File: src/rtl/dino_score_display_if.sv
// dino_score_display_if: control inputs and display outputs of the score display.
interface dino_score_display_if #(
  parameter int DIGITS   = 6,
  parameter int IN_WIDTH = 32
);
  logic                  enable;
  logic [IN_WIDTH-1:0]   score;
  logic                  show_hi;
  logic                  clear_hi;
  logic [4*DIGITS-1:0]   bcd;
  logic [7*DIGITS-1:0]   hex_n;
  logic [IN_WIDTH-1:0]   hi_score;
  logic                  busy;
  logic                  done;
  modport master (output enable, score, show_hi, clear_hi, input bcd, hex_n, hi_score, busy, done);
  modport slave  (input enable, score, show_hi, clear_hi, output bcd, hex_n, hi_score, busy, done);
endinterface

File: src/rtl/dino_score_display.sv
// dino_score_display: double-dabble score to BCD and active-low 7-segment converter.
// Define HISCORE_EN to add the session high-score register, show_hi mux and clear_hi.
module dino_score_display #(
  parameter int DIGITS   = 6,
  parameter int IN_WIDTH = 32
) (
  input logic clock,
  input logic reset,
  dino_score_display_if.slave s
);
  localparam int CW = $clog2(IN_WIDTH);
  localparam logic [IN_WIDTH-1:0] MAX = IN_WIDTH'(10**DIGITS - 1);
  localparam logic [7*DIGITS-1:0] HEX_RST = {{(DIGITS-1){7'h7f}}, 7'h40};
  typedef enum logic [1:0] {IDLE, SHIFT, WRITE} state_t;
  state_t state, state_nx;
  logic [IN_WIDTH-1:0] sr, last_src, src, sat, hi;
  logic [4*DIGITS-1:0] acc, adj;
  logic [7*DIGITS-1:0] hex_nx;
  logic [CW-1:0] cnt;
  logic force_f, start, nz;
  function automatic logic [6:0] seg(input logic [3:0] d);
    case (d)
      4'd0: seg = 7'b1000000;
      4'd1: seg = 7'b1111001;
      4'd2: seg = 7'b0100100;
      4'd3: seg = 7'b0110000;
      4'd4: seg = 7'b0011001;
      4'd5: seg = 7'b0010010;
      4'd6: seg = 7'b0000010;
      4'd7: seg = 7'b1111000;
      4'd8: seg = 7'b0000000;
      4'd9: seg = 7'b0010000;
      default: seg = 7'b1111111;
    endcase
  endfunction
`ifdef HISCORE_EN
  always_ff @(posedge clock or posedge reset)
    if (reset) hi <= '0;
    else hi <= s.clear_hi ? '0 : (s.score > hi ? s.score : hi);
  assign src = s.show_hi ? hi : s.score;
`else
  logic unused_hi;
  assign unused_hi = s.show_hi ^ s.clear_hi;
  assign hi  = '0;
  assign src = s.score;
`endif
  assign sat        = src > MAX ? MAX : src;
  assign start      = s.enable && (src != last_src || force_f);
  assign s.busy     = state != IDLE;
  assign s.hi_score = hi;
  always_comb begin
    state_nx = state == IDLE  ? (start ? SHIFT : IDLE) :
               state == SHIFT ? (cnt == CW'(IN_WIDTH-1) ? WRITE : SHIFT) : IDLE;
  end
  always_comb begin
    adj = acc;
    for (int k = 0; k < DIGITS; k++)
      adj[4*k+:4] = acc[4*k+:4] >= 4'd5 ? acc[4*k+:4] + 4'd3 : acc[4*k+:4];
  end
  // scan from the top digit so zeros above the first nonzero digit blank out
  always_comb begin
    hex_nx = '1;
    nz = 1'b0;
    for (int k = DIGITS-1; k >= 0; k--) begin
      nz = nz | (acc[4*k+:4] != 4'd0);
      hex_nx[7*k+:7] = (nz || k == 0) ? seg(acc[4*k+:4]) : 7'h7f;
    end
  end
  always_ff @(posedge clock or posedge reset) begin
    if (reset) begin
      state    <= IDLE;
      sr       <= '0;
      acc      <= '0;
      cnt      <= '0;
      last_src <= '0;
      force_f  <= 1'b1;
      s.bcd    <= '0;
      s.hex_n  <= HEX_RST;
      s.done   <= 1'b0;
    end else begin
      state  <= state_nx;
      s.done <= state == WRITE;
      if (state == IDLE && start) begin
        sr       <= sat;
        last_src <= src;
        force_f  <= 1'b0;
        acc      <= '0;
        cnt      <= '0;
      end
      if (state == SHIFT) begin
        {acc, sr} <= {adj[4*DIGITS-2:0], sr, 1'b0};
        cnt       <= cnt + 1'b1;
      end
      if (state == WRITE) begin
        s.bcd   <= acc;
        s.hex_n <= hex_nx;
      end
    end
  end
endmodule

File: src/flat_wrapper.sv
// flat-port wrapper written by rule: the top's interface ports become plain ports
module dino_score_display_flat 
#(
  parameter int DIGITS   = 6,
  parameter int IN_WIDTH = 32
)
  (clock, reset, s_enable, s_score, s_show_hi, s_clear_hi, s_bcd, s_hex_n, s_hi_score, s_busy, s_done);
  dino_score_display_if #(.DIGITS(DIGITS), .IN_WIDTH(IN_WIDTH)) s_i ();
  input logic clock;
  input logic reset;
  input wire logic [$bits(s_i.enable)-1:0] s_enable;
  input wire logic [$bits(s_i.score)-1:0] s_score;
  input wire logic [$bits(s_i.show_hi)-1:0] s_show_hi;
  input wire logic [$bits(s_i.clear_hi)-1:0] s_clear_hi;
  output wire logic [$bits(s_i.bcd)-1:0] s_bcd;
  output wire logic [$bits(s_i.hex_n)-1:0] s_hex_n;
  output wire logic [$bits(s_i.hi_score)-1:0] s_hi_score;
  output wire logic [$bits(s_i.busy)-1:0] s_busy;
  output wire logic [$bits(s_i.done)-1:0] s_done;
  assign s_i.enable = s_enable;
  assign s_i.score = s_score;
  assign s_i.show_hi = s_show_hi;
  assign s_i.clear_hi = s_clear_hi;
  assign s_bcd = s_i.bcd;
  assign s_hex_n = s_i.hex_n;
  assign s_hi_score = s_i.hi_score;
  assign s_busy = s_i.busy;
  assign s_done = s_i.done;
  dino_score_display #(.DIGITS(DIGITS), .IN_WIDTH(IN_WIDTH)) u_core (.clock(clock), .reset(reset), .s(s_i));
endmodule
File: config.mk
export PLATFORM = ihp-sg13g2
export DESIGN_NAME = dino_score_display_flat
export DESIGN_NICKNAME = d
export VERILOG_FILES = /design/src/rtl/dino_score_display_if.sv /design/src/rtl/dino_score_display.sv /design/src/flat_wrapper.sv
export SDC_FILE = /design/constraint.sdc
export NUM_CORES = 1
export LEC_CHECK = 0
export ABC_AREA = 1
export BUFFER_PORTS_ARGS = -buffer_cell sg13g2_buf_2
export CAP_MARGIN = 10
export CORE_ASPECT_RATIO = 0.6
export CORE_MARGIN = 20
export CORE_UTILIZATION = 30
export DETAILED_ROUTE_END_ITERATION = 16
export SETUP_SLACK_MARGIN = 0.2
export SLEW_MARGIN = 0
export SYNTH_ARGS = -nofsm -noshare
export SYNTH_HDL_FRONTEND = slang
export SYNTH_SLANG_ARGS = --single-unit
File: constraint.sdc
create_clock -name clock -period 6 [get_ports clock]
set_input_delay 0.3 -clock clock [delete_from_list [all_inputs] [get_ports clock]]
set_output_delay 0.3 -clock clock [all_outputs]
set_load 0.005 [all_outputs]
==> out/results.tsv <==
metric	value	unit
hold_viol	0	
multiInputGateArea	5940	um2
grt_pass1_vias	7608	
antenna_found_initial	0	
synth_top_cells_by_area	dfrbpq_1 50%, nand2_1 11%, nor2_1 6.5%	
taps	0	
vias_per_cell	5.64	
synth.ff_latch_count	163	
yosys_warnings	2	
synth_area_per_cell	14.3	um2
wl_per_cell	24.7	um
area_growth	17.9	%
relSlewSlack	0.776	
clk_latency	290	ps
grt_start_max_net_pins	17	
power_density	279	nW/um2
drv_fanout	1	
grt.overflow.total	0	
violations	max-fanout violations	
fmax	502	MHz
p_int	3.86	mW
crit_fanout	8	
p_seq_frac	0.456	
swShare	0.262	
worstPathRequired	6170	ps
synth_top_area_cell	dfrbpq_1	
first_pass_iters	4	
combPwrFrac	0.233	
path_clk_slew	20	ps
cts_hold_buf	0	
portBuffers	102	
cts_tree	done	
yosysTopAreaCellShare	0.502	
start_util	0.308	
max-vdd-ir-drop	9840	uV
synth-main-ff-cell	dfrbpq_1	
gp_congestion	0.491	
grt_pass1_wl	49900	um
wl_metal3	16100	um
max_cap_violations	0	
drc	0	
clockBufferDepth	3	
synth-seq-area-share	0.502	
fillers	3313	
p_leak	2160	nW
dp.cells	1232	
final-max-slew-violation-count	0	
grt_usage	0.0575	
vias	7236	
drt-initial-drc-count	323	
fp.coreArea	51600	um2
rows	46	
io_pins	137	
hpwl	24800	um
layout.cells.non_filler	1284	
clock-skew-final	8.25	ps
status	finished, violations left	
wl_metal2	15300	um
n_antenna_cell	0	
die_w	337	um
rsz0062_at_grt	no	
cts_max_level	5	
synth.distinct_cells	30	
finalSetupViolations	0	
critPathArrivalTime	2160	ps
cts.sinks	163	
power_switching	1.37	mW
cts_buffers	49	
crit_type	flop to flop	
regArea	7990	um2
critPathLaunchType	flop	
ant_nets	0	
totalWireLength	31800	um
clockRootBuffer	buf_16	
worst_slew_pin_slew	561	ps
fp.dieH	218	um
dieArea	73600	um2
cts_resized	0	
dr_wl_metal4	388	um
synthCells	1109	
hp-class	input pin to flop	
final_nets	1320	
cts_setup_buffers	0	
finalCritPeriodShare	0.332	
synth_area	15900	um2
end_kind	flop	
tns	0	ps
layout-drive-gt1-share	0.131	
period_needed	1990	ps
p_clk_frac	0.311	
## state kept, by name, indices dropped and copies added (netlist names)
name / flops
u_core.acc: 24
u_core.cnt: 5
u_core.force_f: 1
u_core.last_src: 32
u_core.s.bcd: 24
u_core.s.done: 1
u_core.s.hex_n: 42
u_core.sr: 32
u_core.state: 2
## cells in the final DEF (no fill, tap or decap)
cell type / netlist / routed
buf_16: 1 / 49
nand4_1: 7 / 7
inv_2: 7 / 7
xnor2_1: 14 / 14
and2_1: 3 / 3
inv_4: 1 / 1
nor2_2: 5 / 5
nand2_1: 233 / 233
dfrbpq_1: 163 / 163
nand2b_1: 8 / 8
nand3_1: 97 / 97
nor2b_1: 6 / 6
xor2_1: 7 / 7
nor4_1: 4 / 4
o21ai_1: 102 / 102
a21oi_1: 48 / 48
inv_1: 128 / 131
buf_2: 2 / 102
and3_1: 1 / 1
a22oi_1: 10 / 10
nand2_2: 3 / 3
a21o_1: 3 / 3
tielo: 1 / 32
nand3b_1: 5 / 5
buf_1: 63 / 91
nor2b_2: 1 / 1
nor3_1: 8 / 8
nor2_1: 143 / 143
## worst paths after layout
path / start / endpoint / slack [ps] / cells after the start
hold / removal: s_score[30] / u_core.last_src[30] / 210 / 3
max in group asynchronous: reset / u_core.s.hex_n[28] / 4080 / 9
hold reg to reg: u_core.s.bcd[19] / u_core.s.bcd[19] / 290 / 2
setup / recovery: u_core.last_src[6] / u_core.sr[28] / 4010 / 15
setup reg to reg: u_core.last_src[6] / u_core.sr[28] / 4010 / 15
min in group asynchronous: reset / u_core.s.hex_n[12] / 360 / 2
## cell type report
cell class,instances,share of cell area
flip-flops and latches,163,0.426
multi-input cells,708,0.317
clock buffers,49,0.119
repair buffers,193,0.0846
inverters,136,0.0405
tie cells,32,0.0124
clock inverters,3,0.000871
## cell families after synthesis
kind of cell           share of synthesized area
AO/OA/AOI/OAI                             0.0948
AND/OR/NAND/NOR                            0.260
XOR/XNOR                                  0.0192
other                                   0.000456
buffers and inverters                      0.124
flip-flops                                 0.502
## synthesized netlist by cell type, types with 2 or more instances
cell / n
nand2_1: 233
dfrbpq_1: 163
nor2_1: 143
inv_1: 128
o21ai_1: 102
nand3_1: 97
buf_1: 63
a21oi_1: 48
buf_8: 20
buf_4: 15
xnor2_1: 14
a22oi_1: 10
nand2b_1: 8
nor3_1: 8
inv_2: 7
nand4_1: 7
xor2_1: 7
nor2b_1: 6
nand3b_1: 5
nor2_2: 5
nor4_1: 4
a21o_1: 3
and2_1: 3
nand2_2: 3
buf_2: 2
## per-layer routing
layer | part of all wire | vias up | GRT usage
Metal2 | 0.48 | 3216 | 0.122
Metal1 | - | 3917 | -
Metal5 | 0 | - | 0
Metal4 | 0.012 | 0 | 0.000288
Metal3 | 0.51 | 103 | 0.109
## metrics by stage
| step | instance area [um2] | setup slack [ps] | hold WS (ps) | total power, mW | utilization |
|---|---|---|---|---|---|
| final | 18700 | 4010 | 212 | 5.22 | 0.363 |
| after global routing | 18700 | 3750 | 195 | 5.52 | 0.363 |
| after CTS | 18700 | 3960 | 174 | 5.26 | 0.363 |
| after detailed placement | 16500 | 3730 | 282 | 3.62 | 0.320 |
| after global placement | 16500 | 3800 | 275 | 3.58 | 0.320 |
| after floorplan | 16100 | 2720 | 266 | 3.29 | - |
## critical path, stage by stage, from the launching register on
cell      delay [ps]
dfrbpq_1         190
nor2_1            50
nor2_1           120
nand2_1           80
nor2_1            60
nand2_1           60
nor2_1            70
nand3_1          120
nand2_2          100
buf_1            180
buf_1            210
buf_1            170
buf_1            140
buf_1            160
nand3_1          110
nand2_1           50
## power groups by stage
stage | logic [mW] | clock network (mW) | registers, mW
floorplan | 0.979 | 0 | 2.31
global placement | 1.19 | 0 | 2.39
global route | 1.40 | 1.70 | 2.43
CTS | 1.23 | 1.65 | 2.38
detailed placement | 1.22 | 0 | 2.39
finish | 1.22 | 1.62 | 2.38
No activity file was read; power rests on OpenSTA's default activity.
